File: config.mk
export PLATFORM = asap7
export DESIGN_NAME = icache_refill_ctrl_flat
export DESIGN_NICKNAME = d
export VERILOG_FILES = /design/src/rtl/icache_refill_ctrl_pkg.sv /design/src/rtl/icache_refill_ctrl_if.sv /design/src/rtl/icache_refill_ctrl_victim_sel.sv /design/src/rtl/icache_refill_ctrl.sv /design/src/flat_wrapper.sv
export SDC_FILE = /design/constraint.sdc
export NUM_CORES = 1
export LEC_CHECK = 0
export BUFFER_PORTS_ARGS = -buffer_cell BUFx2_ASAP7_75t_R
export CAP_MARGIN = 20
export CORE_UTILIZATION = 55
export CORNER = BC
export DETAILED_ROUTE_END_ITERATION = 16
export PLACE_DENSITY = 0.93
export REMOVE_ABC_BUFFERS = 1
export SLEW_MARGIN = 15
export SYNTH_ARGS = -nofsm -noshare
export SYNTH_HDL_FRONTEND = slang
export SYNTH_SLANG_ARGS = --single-unit
File: constraint.sdc
# times in ps, capacitances in fF
create_clock -name clk_i -period 330 [get_ports clk_i]
set_input_delay 16.5 -clock clk_i [delete_from_list [all_inputs] [get_ports clk_i]]
set_output_delay 16.5 -clock clk_i [all_outputs]
set_load 2 [all_outputs]
File: src/rtl/icache_refill_ctrl_pkg.sv
// Shared types, default geometry and helpers for the icache refill sequencer.
// Consumers derive their own widths from these defaults or from overrides.
package icache_refill_ctrl_pkg;

  localparam int unsigned DEF_PLEN    = 56;
  localparam int unsigned DEF_LINE_W  = 128;
  localparam int unsigned DEF_BEAT_W  = 64;
  localparam int unsigned DEF_WAYS    = 4;
  localparam int unsigned DEF_INDEX_W = 12;

  function automatic int unsigned offset_w(
    input int unsigned line_w
  );
    return $clog2(line_w / 8);
  endfunction

  localparam int unsigned DEF_OFFSET_W = offset_w(DEF_LINE_W);
  localparam int unsigned DEF_SET_W    = DEF_INDEX_W - DEF_OFFSET_W;
  localparam int unsigned DEF_TAG_W    = DEF_PLEN - DEF_INDEX_W;
  localparam int unsigned DEF_BEATS    = DEF_LINE_W / DEF_BEAT_W;

  typedef enum logic [1:0] {
    REFILL_IDLE,
    REFILL_REQ,
    REFILL_RECV,
    REFILL_WRITE
  } refill_state_e;

  typedef struct packed {
    logic [DEF_WAYS-1:0]   way;
    logic [DEF_SET_W-1:0]  set;
    logic [DEF_TAG_W-1:0]  tag;
    logic [DEF_LINE_W-1:0] data;
  } icache_refill_wr_t;

endpackage

File: src/rtl/icache_refill_ctrl_if.sv
// Miss-side and memory-side handshakes of the icache refill sequencer.
// slave: the refill controller; master: lookup pipeline plus memory port.
interface icache_refill_ctrl_if #(
  parameter int unsigned PLEN   = 56,
  parameter int unsigned BEAT_W = 64,
  parameter int unsigned WAYS   = 4
);
  logic              miss_valid_i;
  logic              miss_ready_o;
  logic [PLEN-1:0]   miss_paddr_i;
  logic [WAYS-1:0]   way_valid_i;
  logic              mem_req_valid_o;
  logic              mem_req_ready_i;
  logic [PLEN-1:0]   mem_req_addr_o;
  logic              mem_rsp_valid_i;
  logic [BEAT_W-1:0] mem_rsp_data_i;
  logic              mem_rsp_last_i;
  logic              mem_rsp_err_i;

  modport slave (
    input  miss_valid_i,
    output miss_ready_o,
    input  miss_paddr_i,
    input  way_valid_i,
    output mem_req_valid_o,
    input  mem_req_ready_i,
    output mem_req_addr_o,
    input  mem_rsp_valid_i,
    input  mem_rsp_data_i,
    input  mem_rsp_last_i,
    input  mem_rsp_err_i
  );

  modport master (
    output miss_valid_i,
    input  miss_ready_o,
    output miss_paddr_i,
    output way_valid_i,
    input  mem_req_valid_o,
    output mem_req_ready_i,
    input  mem_req_addr_o,
    output mem_rsp_valid_i,
    output mem_rsp_data_i,
    output mem_rsp_last_i,
    output mem_rsp_err_i
  );
endinterface

File: src/rtl/icache_refill_ctrl_victim_sel.sv
// Victim way choice: first invalid way, else a round-robin pointer
// that moves only when the caller reports it was consumed.
module icache_victim_sel
  import icache_refill_ctrl_pkg::*;
#(
  parameter int unsigned WAYS = DEF_WAYS
) (
  input  logic            clk_i,
  input  logic            rst_ni,
  input  logic [WAYS-1:0] valid_i,
  input  logic            advance_i,
  output logic [WAYS-1:0] way_o,
  output logic            rr_used_o
);
  localparam int unsigned PTR_W = (WAYS > 1) ? $clog2(WAYS) : 1;
  localparam logic [PTR_W-1:0] PTR_MAX = PTR_W'(WAYS - 1);

  logic [PTR_W-1:0] ptr_q;
  logic [WAYS-1:0]  free_way;
  logic             found;

  always_comb begin
    free_way = '0;
    found    = 1'b0;
    for (int i = 0; i < int'(WAYS); i++) begin
      if (!valid_i[i] && !found) begin
        free_way[i] = 1'b1;
        found       = 1'b1;
      end
    end
  end

  assign rr_used_o = &valid_i;
  assign way_o     = rr_used_o ? (WAYS'(1) << ptr_q) : free_way;

  always_ff @(posedge clk_i or negedge rst_ni) begin
    if (!rst_ni) begin
      ptr_q <= '0;
    end else if (advance_i) begin
      ptr_q <= (ptr_q == PTR_MAX) ? '0 : ptr_q + 1'b1;
    end
  end

endmodule

File: src/rtl/icache_refill_ctrl.sv
// Icache miss/refill sequencer: one line read per miss, beat assembly, array write.
// Define ICACHE_REFILL_PERF_EN to build the refill/stall performance counters.
module icache_refill_ctrl
  import icache_refill_ctrl_pkg::*;
#(
  parameter int unsigned PLEN    = DEF_PLEN,
  parameter int unsigned LINE_W  = DEF_LINE_W,
  parameter int unsigned BEAT_W  = DEF_BEAT_W,
  parameter int unsigned WAYS    = DEF_WAYS,
  parameter int unsigned INDEX_W = DEF_INDEX_W
) (
  input  logic                      clk_i,
  input  logic                      rst_ni,
  input  logic                      flush_i,
  icache_refill_ctrl_if.slave       bus,
  output logic                      wr_en_o,
  output logic [WAYS-1:0]           wr_way_o,
  output logic [INDEX_W-offset_w(LINE_W)-1:0] wr_set_o,
  output logic [PLEN-INDEX_W-1:0]   wr_tag_o,
  output logic [LINE_W-1:0]         wr_data_o,
  output logic                      refill_done_o,
  output logic                      refill_err_o,
  output logic [31:0]               perf_miss_o,
  output logic [31:0]               perf_stall_o
);
  localparam int unsigned OFFSET_W = offset_w(LINE_W);
  localparam int unsigned SET_W    = INDEX_W - OFFSET_W;
  localparam int unsigned LA_W     = PLEN - OFFSET_W;
  localparam int unsigned BEATS    = LINE_W / BEAT_W;
  localparam int unsigned CNT_W    = (BEATS > 1) ? $clog2(BEATS) : 1;
  localparam logic [CNT_W-1:0] LAST_CNT = CNT_W'(BEATS - 1);

  refill_state_e     state_q, state_d;
  logic [LA_W-1:0]   la_q, la_d;
  logic [WAYS-1:0]   wv_q, wv_d;
  logic [CNT_W-1:0]  cnt_q, cnt_d;
  logic              err_q, err_d;
  logic              kill_q, kill_d;
  logic [LINE_W-1:0] line_q, line_d;

  logic              miss_ready;
  logic              req_valid;
  logic              done;
  logic              final_beat;
  logic [WAYS-1:0]   victim;
  logic              victim_rr;

  assign final_beat = (cnt_q == LAST_CNT);

  always_ff @(posedge clk_i or negedge rst_ni) begin
    if (!rst_ni) begin
      state_q <= REFILL_IDLE;
      la_q    <= '0;
      wv_q    <= '0;
      cnt_q   <= '0;
      err_q   <= 1'b0;
      kill_q  <= 1'b0;
      line_q  <= '0;
    end else begin
      state_q <= state_d;
      la_q    <= la_d;
      wv_q    <= wv_d;
      cnt_q   <= cnt_d;
      err_q   <= err_d;
      kill_q  <= kill_d;
      line_q  <= line_d;
    end
  end

  always_comb begin
    state_d    = state_q;
    la_d       = la_q;
    wv_d       = wv_q;
    cnt_d      = cnt_q;
    err_d      = err_q;
    kill_d     = kill_q;
    line_d     = line_q;
    miss_ready = 1'b0;
    req_valid  = 1'b0;
    done       = 1'b0;
    unique case (state_q)
      REFILL_IDLE: begin
        miss_ready = ~flush_i;
        if (bus.miss_valid_i && !flush_i) begin
          la_d    = bus.miss_paddr_i[PLEN-1:OFFSET_W];
          wv_d    = bus.way_valid_i;
          cnt_d   = '0;
          err_d   = 1'b0;
          kill_d  = 1'b0;
          state_d = REFILL_REQ;
        end
      end
      REFILL_REQ: begin
        req_valid = 1'b1;
        if (flush_i) kill_d = 1'b1;
        if (bus.mem_req_ready_i) state_d = REFILL_RECV;
      end
      REFILL_RECV: begin
        if (flush_i) kill_d = 1'b1;
        if (bus.mem_rsp_valid_i) begin
          line_d[cnt_q*BEAT_W +: BEAT_W] = bus.mem_rsp_data_i;
          cnt_d = cnt_q + 1'b1;
          // a misplaced last flag means the burst length disagrees with the line
          err_d = err_q | bus.mem_rsp_err_i
                | (bus.mem_rsp_last_i != final_beat);
          if (final_beat) state_d = REFILL_WRITE;
        end
      end
      REFILL_WRITE: begin
        done    = ~kill_q & ~flush_i;
        state_d = REFILL_IDLE;
      end
      default: state_d = REFILL_IDLE;
    endcase
  end

  icache_victim_sel #(
    .WAYS (WAYS)
  ) u_victim (
    .clk_i     (clk_i),
    .rst_ni    (rst_ni),
    .valid_i   (wv_q),
    .advance_i (wr_en_o & victim_rr),
    .way_o     (victim),
    .rr_used_o (victim_rr)
  );

  assign bus.miss_ready_o    = miss_ready;
  assign bus.mem_req_valid_o = req_valid;
  assign bus.mem_req_addr_o  = {la_q, {OFFSET_W{1'b0}}};

  assign refill_done_o = done;
  assign refill_err_o  = done & err_q;
  assign wr_en_o       = done & ~err_q;
  assign wr_way_o      = wr_en_o ? victim : '0;
  assign wr_set_o      = wr_en_o ? la_q[SET_W-1:0] : '0;
  assign wr_tag_o      = wr_en_o ? la_q[LA_W-1:SET_W] : '0;
  assign wr_data_o     = wr_en_o ? line_q : '0;

`ifdef ICACHE_REFILL_PERF_EN
  logic [31:0] perf_miss_q;
  logic [31:0] perf_stall_q;

  always_ff @(posedge clk_i or negedge rst_ni) begin
    if (!rst_ni) begin
      perf_miss_q  <= '0;
      perf_stall_q <= '0;
    end else begin
      if (refill_done_o && !refill_err_o && perf_miss_q != '1)
        perf_miss_q <= perf_miss_q + 1'b1;
      if (state_q != REFILL_IDLE && perf_stall_q != '1)
        perf_stall_q <= perf_stall_q + 1'b1;
    end
  end

  assign perf_miss_o  = perf_miss_q;
  assign perf_stall_o = perf_stall_q;
`else
  assign perf_miss_o  = '0;
  assign perf_stall_o = '0;
`endif

`ifndef SYNTHESIS
  a_way_onehot: assert property (
    @(posedge clk_i) disable iff (!rst_ni)
    wr_en_o |-> $onehot(wr_way_o));

  a_req_stable: assert property (
    @(posedge clk_i) disable iff (!rst_ni)
    (req_valid && !bus.mem_req_ready_i)
    |=> (req_valid && $stable(bus.mem_req_addr_o)));

  a_rsp_in_recv: assert property (
    @(posedge clk_i) disable iff (!rst_ni)
    bus.mem_rsp_valid_i |-> (state_q == REFILL_RECV));

  a_beats: assert property (
    @(posedge clk_i)
    (BEATS >= 1) && (BEATS * BEAT_W == LINE_W));
`endif

endmodule

File: src/flat_wrapper.sv
// flat-port wrapper written by rule: the top's interface ports become plain ports
module icache_refill_ctrl_flat import icache_refill_ctrl_pkg::*;
#(
  parameter int unsigned PLEN    = DEF_PLEN,
  parameter int unsigned LINE_W  = DEF_LINE_W,
  parameter int unsigned BEAT_W  = DEF_BEAT_W,
  parameter int unsigned WAYS    = DEF_WAYS,
  parameter int unsigned INDEX_W = DEF_INDEX_W
)
  (clk_i, rst_ni, flush_i, wr_en_o, wr_way_o, wr_set_o, wr_tag_o, wr_data_o, refill_done_o, refill_err_o, perf_miss_o, perf_stall_o, bus_miss_valid_i, bus_miss_ready_o, bus_miss_paddr_i, bus_way_valid_i, bus_mem_req_valid_o, bus_mem_req_ready_i, bus_mem_req_addr_o, bus_mem_rsp_valid_i, bus_mem_rsp_data_i, bus_mem_rsp_last_i, bus_mem_rsp_err_i);
  icache_refill_ctrl_if #(.PLEN(PLEN), .BEAT_W(BEAT_W), .WAYS(WAYS)) bus_i ();
  input  logic clk_i;
  input  logic rst_ni;
  input  logic flush_i;
  output logic wr_en_o;
  output logic [WAYS-1:0] wr_way_o;
  output logic [INDEX_W-offset_w(LINE_W)-1:0] wr_set_o;
  output logic [PLEN-INDEX_W-1:0] wr_tag_o;
  output logic [LINE_W-1:0] wr_data_o;
  output logic refill_done_o;
  output logic refill_err_o;
  output logic [31:0] perf_miss_o;
  output logic [31:0] perf_stall_o;
  input wire logic [$bits(bus_i.miss_valid_i)-1:0] bus_miss_valid_i;
  output wire logic [$bits(bus_i.miss_ready_o)-1:0] bus_miss_ready_o;
  input wire logic [$bits(bus_i.miss_paddr_i)-1:0] bus_miss_paddr_i;
  input wire logic [$bits(bus_i.way_valid_i)-1:0] bus_way_valid_i;
  output wire logic [$bits(bus_i.mem_req_valid_o)-1:0] bus_mem_req_valid_o;
  input wire logic [$bits(bus_i.mem_req_ready_i)-1:0] bus_mem_req_ready_i;
  output wire logic [$bits(bus_i.mem_req_addr_o)-1:0] bus_mem_req_addr_o;
  input wire logic [$bits(bus_i.mem_rsp_valid_i)-1:0] bus_mem_rsp_valid_i;
  input wire logic [$bits(bus_i.mem_rsp_data_i)-1:0] bus_mem_rsp_data_i;
  input wire logic [$bits(bus_i.mem_rsp_last_i)-1:0] bus_mem_rsp_last_i;
  input wire logic [$bits(bus_i.mem_rsp_err_i)-1:0] bus_mem_rsp_err_i;
  assign bus_i.miss_valid_i = bus_miss_valid_i;
  assign bus_miss_ready_o = bus_i.miss_ready_o;
  assign bus_i.miss_paddr_i = bus_miss_paddr_i;
  assign bus_i.way_valid_i = bus_way_valid_i;
  assign bus_mem_req_valid_o = bus_i.mem_req_valid_o;
  assign bus_i.mem_req_ready_i = bus_mem_req_ready_i;
  assign bus_mem_req_addr_o = bus_i.mem_req_addr_o;
  assign bus_i.mem_rsp_valid_i = bus_mem_rsp_valid_i;
  assign bus_i.mem_rsp_data_i = bus_mem_rsp_data_i;
  assign bus_i.mem_rsp_last_i = bus_mem_rsp_last_i;
  assign bus_i.mem_rsp_err_i = bus_mem_rsp_err_i;
  icache_refill_ctrl #(.PLEN(PLEN), .LINE_W(LINE_W), .BEAT_W(BEAT_W), .WAYS(WAYS), .INDEX_W(INDEX_W)) u_core (.clk_i(clk_i), .rst_ni(rst_ni), .flush_i(flush_i), .bus(bus_i), .wr_en_o(wr_en_o), .wr_way_o(wr_way_o), .wr_set_o(wr_set_o), .wr_tag_o(wr_tag_o), .wr_data_o(wr_data_o), .refill_done_o(refill_done_o), .refill_err_o(refill_err_o), .perf_miss_o(perf_miss_o), .perf_stall_o(perf_stall_o));
endmodule
==> results.py, run 1 <==
metrics = {
    "cells_and_area": {
        "finalNetCount": 2103,
        "final_common_cell": "BUFx2",
        "final_util_pct": 84.0,
        "antenna_cells": 0,
        "fillerInstances": 704,
        "layout_common_cells": "BUFx2, NOR2x1, DFFASRHQNx1, TIEHIx1, AO21x1",
        "layout-area-overhead-vs-synth_pct": 51.2,
        "drive_above_1_share_pct": 52.7,
        "fin_area_sq_um": 214,
    },
    "timing": {
        "setup_viol": 0,
        "report.final.slew_viol_count": 0,
        "relSlewSlack_pct": 46.3,
        "post-route-min-period_ps": 313,
        "clock.fmax_mhz": 3190,
        "skew_ps": 5.30,
        "hold_ws_ps": -1.18,
        "hold_viol": 8,
        "rsz0062_at_grt": "false",
        "final.period_utilization_pct": 94.9,
        "worst_pin_slew_ps": 172,
    },
    "critical_path": {
        "start_kind": "register",
        "path_class": "register to output pin",
        "critPathSlowestCell": "DFFASRHQNx1",
        "critPathMaxFanout": 51,
        "cpPeakStageDelay_ps": 52,
        "reg2reg_to": "u_core.line_q[74]$_DFFE_PN0P_",
        "critPathCaptureType": "output pin",
        "worstReg2RegStart": "u_core.state_q[0]$_DFFE_PN0P_",
        "reg2regPathDepth": 7,
        "cp_cell_sequence": "NOR2x1 -> AND3x1 -> NAND2x2 -> INVx2 -> BUFx6f -> AND2x2 -> BUFx2",
        "ff2ff_setup_slack_ps": 34,
        "required_ps": 314,
        "arrival_ps": 297,
    },
    "drt": {
        "drc": 0,
        "vias_per_cell": 6.61,
        "postRouteAntennaNets": 0,
        "wl_m4_um": 884,
        "drtIter0Drc": 310,
        "detail_route.wl_per_cell_um": 2.36,
        "drt-m2-wl_um": 1280,
        "drt_wl_total_um": 4960,
        "wl_m3_um": 2580,
        "dr.pass1.iters": 4,
        "vias": 13900,
    },
    "yosys": {
        "async_flop_share_pct": 100,
        "synthXorXnorAreaFrac_pct": 0.340,
        "ys_ff_latch": 191,
        "yosysWarningCount": 1,
        "synth-simple-area-share_pct": 25.4,
        "ys.flop_type": "DFFASRHQNx1",
        "synth_compound_area_share_pct": 13.0,
        "syn_inst": 979,
        "synth.avg_cell_area_sq_um": 0.145,
        "synth_area_sq_um": 141,
        "synth_comb_area_leader": "simple AND/OR/NAND/NOR gates",
        "synth.distinct_cells": 27,
        "synthAdderAreaFrac_pct": 0,
        "yosysSeqAreaShare_pct": 51.2,
    },
    "floorplan": {
        "ios": 441,
        "fp.dieArea_sq_um": 325,
        "rows": 59,
        "chipHeight_um": 18.0,
        "die_x_um": 18.0,
        "core_area_sq_um": 255,
        "initial_core_util_pct": 55.6,
    },
    "min_path": {
        "holdPathStages": 5,
        "whs_endpoint": "u_core.la_q[15]$_DFFE_PN0P_",
        "hold_class": "input pin to register",
        "worstHoldStart": "bus_miss_paddr_i[19]",
    },
    "global_routing": {
        "grt_max_degree": 89,
        "grt.overflow.total": 0,
        "grt_pass1_wl_um": 6430,
        "first_global_vias": 12000,
        "gr-usage-all-layers_pct": 15.4,
    },
    "pwr": {
        "leakage_nw": 107,
        "power.total_mw": 4.70,
        "ir_drop_uv": 10500,
        "p_per_area_nw_per_um2": 21900,
    },
    "placement": {
        "dpl.hpwl_um": 2570,
        "dpl_cell_area_sq_um": 174,
        "io_buffers": 368,
        "gp_congestion": 0.570,
    },
    "clock_network": {
        "post_cts_resized": 0,
        "clockBufferDepth": 2,
        "cts_tree": "built",
        "path_clk_slew_ps": 17,
        "cts_made_buffers": 17,
        "cts-root-buf": "BUFx4",
        "clk_latency_ps": 65,
        "cts.sinks": 191,
        "ctsHtreeMaxLevel": 4,
    },
    "run": {
        "maxCapViolations": 0,
    },
    "status": {
        "violations": "negative hold slack",
        "outcome": "finished, violations left",
    },
}
## cell families after synthesis
| logic type | Yosys count |
|---|---|
| flops | 191 |
| compound gates | 197 |
| simple gates | 389 |
| other cells | 2 |
| buf+inv | 197 |
| xor+xnor | 3 |
## worst max path at each step
stage	cells after the start	slack [ps]	start	to
after floorplan	5	-265	u_core.state_q[0]$_DFFE_PN0P_	wr_way_o[2]
after global placement	5	80	u_core.state_q[0]$_DFFE_PN0P_	u_core.line_q[74]$_DFFE_PN0P_
after detailed placement	5	76	u_core.state_q[0]$_DFFE_PN0P_	u_core.line_q[65]$_DFFE_PN0P_
after CTS	7	10	u_core.state_q[0]$_DFFE_PN0P_	wr_set_o[6]
after global routing	7	12	u_core.state_q[0]$_DFFE_PN0P_	wr_tag_o[41]
final	7	17	u_core.state_q[0]$_DFFE_PN0P_	wr_set_o[6]
## synthesized netlist by cell type (2+ instances only)
master       instances  share of area (%)
BUFx4f               3               0.25
BUFx12f              4               0.74
NAND2x1             66                4.1
AO21x1             122                7.5
AND4x1               5               0.36
OR3x1                2               0.12
DFFASRHQNx1        191                 51
OA21x2              69                5.0
INVx1               64                2.0
BUFx2               91                4.7
BUFx3               29                1.8
OA211x2              3               0.25
NOR2x1             223                 14
AND2x2              55                3.4
XNOR2x2              3               0.34
NOR2x2              30                3.1
AND3x1               5               0.31
BUFx6f               5               0.52
## critical path: cells and delay by family (launching register included)
kind / cells / cell delay [ps]
flops: 1 / 52
simple gates: 4 / 90
buf+inv: 3 / 63
## registers in the layout (all words and copies together), names as in the netlist
| signal | count |
|---|---|
| u_core.kill_q | 1 |
| u_core.la_q | 52 |
| u_core.u_victim.ptr_q | 2 |
| u_core.err_q | 1 |
| u_core.line_q | 128 |
| u_core.wv_q | 4 |
| u_core.cnt_q | 1 |
| u_core.state_q | 2 |
## area by class of cell
cell class                      instances  area (sq um)  share of cell area [%]
Sequential cell                       191          72.4                    33.8
Timing Repair Buffer                  848          62.9                    29.4
Multi-Input combinational cell        589          54.9                    25.7
Tie cell                              259          11.3                    5.29
Clock buffer                           19          3.78                    1.76
Tap cell                              118          3.44                    1.61
Inverter                               65          2.86                    1.34
Clock inverter                         12          2.42                    1.13
## repair_timing
action / CTS / global route
hold buffers: 329 / 126
setup endpoints to repair: 0 / 32
setup buffers: 0 / 3
hold endpoints to repair: 248 / 131
## report_power, final
| part | internal (mW) | switching, mW | total, mW |
|---|---|---|---|
| registers | 1.51 | 0.450 | 1.96 |
| clock network | 0.353 | 0.375 | 0.728 |
| logic | 1.10 | 0.905 | 2.01 |
| total | 2.97 | 1.73 | 4.70 |
## per-stage QoR
step / cells / setup WS [ps] / setup TNS [ps]
6_report: 2101 / 16.8 / 0
5_1_grt: 2101 / 12.2 / 0
4_1_cts: 1972 / 10.1 / 0
3_5_place_dp: 1612 / 76.4 / 0
3_3_place_gp: 1612 / 79.6 / 0
2_1_floorplan: 1104 / -265 / -45847
## layer usage
| metal | vias to the layer above | global-route usage, % | share of wire (%) |
|---|---|---|---|
| M7 | - | 0 | 0 |
| M6 | 0 | 0 | 0 |
| M5 | 2 | 4.12 | 4.2 |
| M4 | 253 | 6.11 | 18 |
| M3 | 1821 | 32.6 | 52 |
| M2 | 7108 | 32.7 | 26 |
| M1 | 4695 | - | - |
(Power assumes the default switching activity.)
==> run 2, diff against run 1 <==
Settings changed: SLEW_MARGIN 15 to unset.
Clock period 330 ps to 400 ps, I/O delays scaled along.
==> run 2 against run 1 <==
The run now ends clean. Die area stayed put. Utilization is 1.0 points lower. Clock skew is 0.42 ps lower. Largest cell class unchanged. Largest power group unchanged.
==> results.py, run 2 (synthesis gave the netlist of run 1 again) <==
metrics = {
    "pwr": {
        "ir_drop_uv": 8950,
        "power.total_mw": 3.86,
        "p_per_area_nw_per_um2": 18200,
        "leakage_nw": 104,
    },
    "critical_path": {
        "startpoint": "u_core.state_q[0]$_DFFE_PN0P_",
        "crit_end": "wr_way_o[2]",
        "required_ps": 380,
        "arrival_ps": 360,
        "cpPeakStageDelay_ps": 71,
        "cp_cell_sequence": "NOR2x1 -> AND3x1 -> NAND2x2 -> INVx3 -> OA211x2 -> BUFx2",
        "critPathCaptureType": "output pin",
        "path_buf_inv": 2,
        "reg2regPathDepth": 6,
        "start_kind": "register",
        "critPathSlowestCell": "DFFASRHQNx1",
        "reg2reg_to": "u_core.line_q[68]$_DFFE_PN0P_",
        "critical-path-top-delay-family": "simple AND/OR/NAND/NOR gates",
        "worstReg2RegStart": "u_core.state_q[0]$_DFFE_PN0P_",
        "critPathMaxFanout": 60,
        "cp.depth": 6,
        "ff2ff_setup_slack_ps": 95,
        "path_class": "register to output pin",
    },
    "placement": {
        "io_buffers": 368,
        "gp_congestion": 0.571,
        "place_ws_ps": 73.5,
        "place_inst": 1604,
        "dpl.hpwl_um": 2480,
    },
    "timing": {
        "clock.fmax_mhz": 2630,
        "relSlewSlack_pct": 19.3,
        "final.period_utilization_pct": 95.0,
        "finalWorstSetupSlack_ps": 19.8,
        "report.final.slew_viol_count": 0,
        "worst_pin_slew_ps": 258,
        "setup_tns_ps": 0,
        "setup_viol": 0,
        "rsz0062_at_grt": "false",
        "skew_ps": 4.88,
        "post-route-min-period_ps": 380,
        "hold_viol": 0,
    },
    "floorplan": {
        "die_x_um": 18.0,
        "rows": 59,
        "fp.dieArea_sq_um": 325,
        "core_area_sq_um": 255,
        "initial_core_util_pct": 55.6,
        "chipHeight_um": 18.0,
        "ios": 441,
    },
    "global_routing": {
        "first_global_vias": 11900,
        "grt_max_degree": 103,
        "grt.overflow.total": 0,
        "gr-usage-all-layers_pct": 15.2,
        "grt_pass1_wl_um": 6380,
    },
    "drt": {
        "detail_route.wl_per_cell_um": 2.31,
        "drt_wl_total_um": 4780,
        "vias_per_cell": 6.53,
        "drc": 0,
        "dr.pass1.iters": 3,
        "vias": 13500,
        "postRouteAntennaNets": 0,
        "drtIter0Drc": 353,
    },
    "cells_and_area": {
        "top_regs": "u_core.line_q: 128 flops, u_core.la_q: 52 flops, u_core.wv_q: 4 flops",
        "instances_no_fill": 2073,
        "final_util_pct": 83.0,
        "antenna_cells": 0,
        "finalNetCount": 2074,
        "drive_above_1_share_pct": 52.0,
        "largest_reg_flops": 128,
        "regMostFlops": "u_core.line_q",
        "final_common_cell": "BUFx2",
        "layout_common_cells": "BUFx2, NOR2x1, DFFASRHQNx1, TIEHIx1, AO21x1",
        "layout-area-overhead-vs-synth_pct": 49.4,
    },
    "status": {
        "outcome": "completed",
    },
    "clock_network": {
        "path_clk_slew_ps": 16,
        "ctsHtreeMaxLevel": 4,
        "clk_latency_ps": 64,
        "cts.sinks": 191,
        "cts_tree": "built",
        "cts-root-buf": "BUFx4",
        "cts_made_buffers": 17,
        "postCtsSetupBuffers": 0,
        "clockBufferDepth": 2,
    },
    "min_path": {
        "hold_class": "input pin to register",
    },
    "run": {
        "maxCapViolations": 0,
    },
}
## run 2: area by class of cell
cell class,count,area [sq um]
fill,730,43.2
tap,118,3.44
multi-input combinational,589,54.9
tie,259,11.3
clock inverter,12,2.39
sequential,191,72.4
clock buffer,20,3.85
inverter,65,2.87
timing repair buffer,819,60.2
## run 2: repair_timing
item,4_1_cts,5_1_grt
hold buffers,328,109
gates resized for setup,0,1
endpoints found under the hold margin,217,89
setup endpoints to repair,0,2
## run 2: power by group
part / switching (mW) / internal [mW]
Combinational: 0.732 / 0.900
Clock: 0.311 / 0.294
Sequential: 0.375 / 1.25
## run 2: worst min path at each step
| stage | slack (ps) | end | cells past startpoint | startpoint |
|---|---|---|---|---|
| floorplan | 3 | u_core.cnt_q$_DFFE_PN0P_ | 0 | rst_ni |
| global placement | 35 | u_core.la_q[18]$_DFFE_PN0P_ | 2 | bus_miss_paddr_i[22] |
| detailed placement | 35 | u_core.la_q[17]$_DFFE_PN0P_ | 2 | bus_miss_paddr_i[21] |
| CTS | -30 | u_core.line_q[1]$_DFFE_PN0P_ | 2 | bus_mem_rsp_data_i[1] |
| global route | -0.2 | u_core.cnt_q$_DFFE_PN0P_ | 5 | bus_miss_valid_i |
| finish | 0.9 | u_core.cnt_q$_DFFE_PN0P_ | 5 | bus_miss_valid_i |
## run 2: metal layers
metal	vias to the layer above	share of wire (%)	GRT usage [%]	routed length, um
M1	4638	-	-	-
M2	6927	26	32.4	1250
M3	1706	50	31.4	2410
M4	264	18	6.97	884
M5	6	4.8	4.27	228
M6	2	0.042	0	2
M7	-	0.042	0	2
## run 2: metrics by stage
step                instance area [sq um]  hold WS, ps
floorplan                             141         3.10
global placement                      173         34.8
detailed placement                    173         35.0
CTS                                   203        -30.2
global route                          211       -0.206
finish                                211        0.913
## run 2: worst min-delay path, cell delays in order
cell,delay [ps]
BUFx2,10
BUFx2,12
AND2x2,15
OA21x2,15
OAI22x1,5
==> run 3, diff against run 2 <==
Settings changed: ABC_CLOCK_PERIOD_IN_PS set to 400, MAX_ROUTING_LAYER set to M5.
==> run 3 against run 2 <==
Register-to-register slack better by 9.7 ps. Count of clock-buffer cells in the layout unchanged. Hold slack better by 3.2 ps. Utilization rose by 0.17 points. Combinational power hardly changed. Sequential power about the same. Critical path type unchanged. Largest power group is now sequential cells. Highest routed layer is now M5.
==> results.py, run 3 (synthesis gave the netlist of run 1 again) <==
metrics = {
    "pwr": {
        "pwr-share-seq_pct": 42.1,
        "ir_drop_uv": 8280,
        "p_sw_share_pct": 36.4,
        "p_per_area_nw_per_um2": 18100,
        "leakage_nw": 105,
        "pwr-share-clk_pct": 15.8,
        "p_switching_mw": 1.40,
        "intPower_mw": 2.44,
        "combPwrFrac_pct": 42.2,
    },
    "clock_network": {
        "cts-root-buf": "BUFx4",
        "cts.hold.buffers_added": 328,
        "cts_tree": "built",
        "ctsHtreeMaxLevel": 4,
        "clockBufferDepth": 2,
        "cts_made_buffers": 17,
        "path_clk_slew_ps": 19,
        "cts.sinks": 191,
        "clk_latency_ps": 64,
        "postCtsSetupBuffers": 0,
        "post_cts_resized": 0,
    },
    "drt": {
        "vias": 13400,
        "drt_wl_total_um": 4670,
        "dr.pass1.iters": 4,
        "detail_route.wl_per_cell_um": 2.25,
        "drc": 0,
        "drtIter0Drc": 390,
        "postRouteAntennaNets": 0,
        "vias_per_cell": 6.47,
    },
    "timing": {
        "relSlewSlack_pct": 31.7,
        "post-route-min-period_ps": 368,
        "final.period_utilization_pct": 91.9,
        "setup_viol": 0,
        "skew_ps": 5.02,
        "report.final.slew_viol_count": 0,
        "hold_viol": 0,
        "worst_pin_slew_ps": 219,
        "clock.fmax_mhz": 2720,
        "rsz0062_at_grt": "false",
        "finalWorstSetupSlack_ps": 32.3,
    },
    "run": {
        "maxCapViolations": 0,
    },
    "cells_and_area": {
        "layout-area-overhead-vs-synth_pct": 49.7,
        "antenna_cells": 0,
        "regMostFlops": "u_core.line_q",
        "largest_reg_flops": 128,
        "top_regs": "u_core.line_q: 128 flops, u_core.la_q: 52 flops, u_core.wv_q: 4 flops",
        "layout_common_cells": "BUFx2, NOR2x1, DFFASRHQNx1, TIEHIx1, AO21x1",
        "drive_above_1_share_pct": 52.1,
        "instances_no_fill": 2076,
        "final_common_cell": "BUFx2",
        "fillerInstances": 722,
        "finalNetCount": 2077,
    },
    "floorplan": {
        "core_area_sq_um": 255,
        "initial_core_util_pct": 55.6,
        "ios": 441,
        "fp.dieArea_sq_um": 325,
        "die_x_um": 18.0,
        "rows": 59,
        "chipHeight_um": 18.0,
    },
    "critical_path": {
        "arrival_ps": 348,
        "start_kind": "register",
        "path_class": "register to output pin",
        "critical-path-top-delay-family": "flip-flops",
        "reg2regPathDepth": 5,
        "path_buf_inv": 2,
        "ff2ff_setup_slack_ps": 105,
        "critPathSlowestCell": "DFFASRHQNx1",
        "critPathCaptureType": "output pin",
        "crit_end": "wr_way_o[2]",
        "critPathMaxFanout": 60,
        "startpoint": "u_core.state_q[0]$_DFFE_PN0P_",
        "worstReg2RegStart": "u_core.state_q[0]$_DFFE_PN0P_",
        "cp_cell_sequence": "NOR2x1 -> AND3x1 -> NAND2x2 -> INVx2 -> OA211x2 -> BUFx2",
        "cpPeakStageDelay_ps": 70,
        "required_ps": 380,
        "reg2reg_to": "u_core.line_q[71]$_DFFE_PN0P_",
        "cp.depth": 6,
    },
    "placement": {
        "gp_congestion": 0.626,
        "place_inst": 1604,
        "place_ws_ps": 117,
        "io_buffers": 368,
        "dpl.hpwl_um": 2490,
    },
    "global_routing": {
        "grt_pass1_wl_um": 6350,
        "first_global_vias": 11900,
        "grt.overflow.total": 0,
        "gr-usage-all-layers_pct": 19.9,
        "grt_max_degree": 113,
    },
    "min_path": {
        "hold_class": "input pin to register",
    },
    "status": {
        "outcome": "completed",
    },
}
[run 3: worst min-delay path by stage]
stage,from,to,depth (start not counted)
2_1_floorplan,rst_ni,u_core.cnt_q$_DFFE_PN0P_,0
3_3_place_gp,bus_miss_paddr_i[22],u_core.la_q[18]$_DFFE_PN0P_,2
3_5_place_dp,bus_miss_paddr_i[21],u_core.la_q[17]$_DFFE_PN0P_,2
4_1_cts,bus_mem_rsp_data_i[37],u_core.line_q[37]$_DFFE_PN0P_,2
5_1_grt,bus_miss_paddr_i[28],u_core.la_q[24]$_DFFE_PN0P_,5
6_report,bus_mem_rsp_data_i[58],u_core.line_q[122]$_DFFE_PN0P_,5
[run 3: per-layer routing]
metal	global-route usage [%]	part of all wire (%)	wire length (um)
M7	-	0	0
M6	-	0	0
M5	3.81	4.6	215
M4	6.14	17	802
M3	32.8	51	2370
M2	31.8	28	1290
[run 3: per-stage QoR]
stage / instance area, sq um / util (%) / total power, mW / hold WS, ps / setup TNS [ps]
after floorplan: 141 / - / 2.60 / 3.10 / -20465
after global placement: 173 / 68.1 / 2.77 / 34.8 / 0
after detailed placement: 173 / 68.1 / 2.80 / 35.0 / 0
after CTS: 203 / 79.9 / 3.66 / -30.2 / 0
after global routing: 212 / 83.2 / 3.92 / 2.13 / 0
final: 212 / 83.2 / 3.84 / 4.10 / 0
[run 3: power groups by stage]
stage          clock, mW  combinational [mW]  sequential (mW)
6_report           0.606                1.62             1.62
5_1_grt            0.623                1.67             1.63
4_1_cts            0.599                1.48             1.59
3_5_place_dp           0                1.20             1.60
3_3_place_gp           0                1.18             1.60
2_1_floorplan          0                1.03             1.57
[run 3: layout make-up]
class	instances	area (sq um)	share of cell area [%]
Clock inverter	12	2.36	1.11
Inverter	65	2.86	1.35
Tie cell	259	11.3	5.35
Sequential cell	191	72.4	34.2
Timing Repair Buffer	822	60.7	28.6
Clock buffer	20	3.85	1.82
Tap cell	118	3.44	1.62
Multi-Input combinational cell	589	54.9	25.9
[run 3: worst register-to-register path: cells and delay by family, from the launching register on]
kind | cells | stage delay (ps)
buf+inv | 1 | 79
simple gates | 3 | 113
compound gates | 1 | 19
flops | 1 | 70
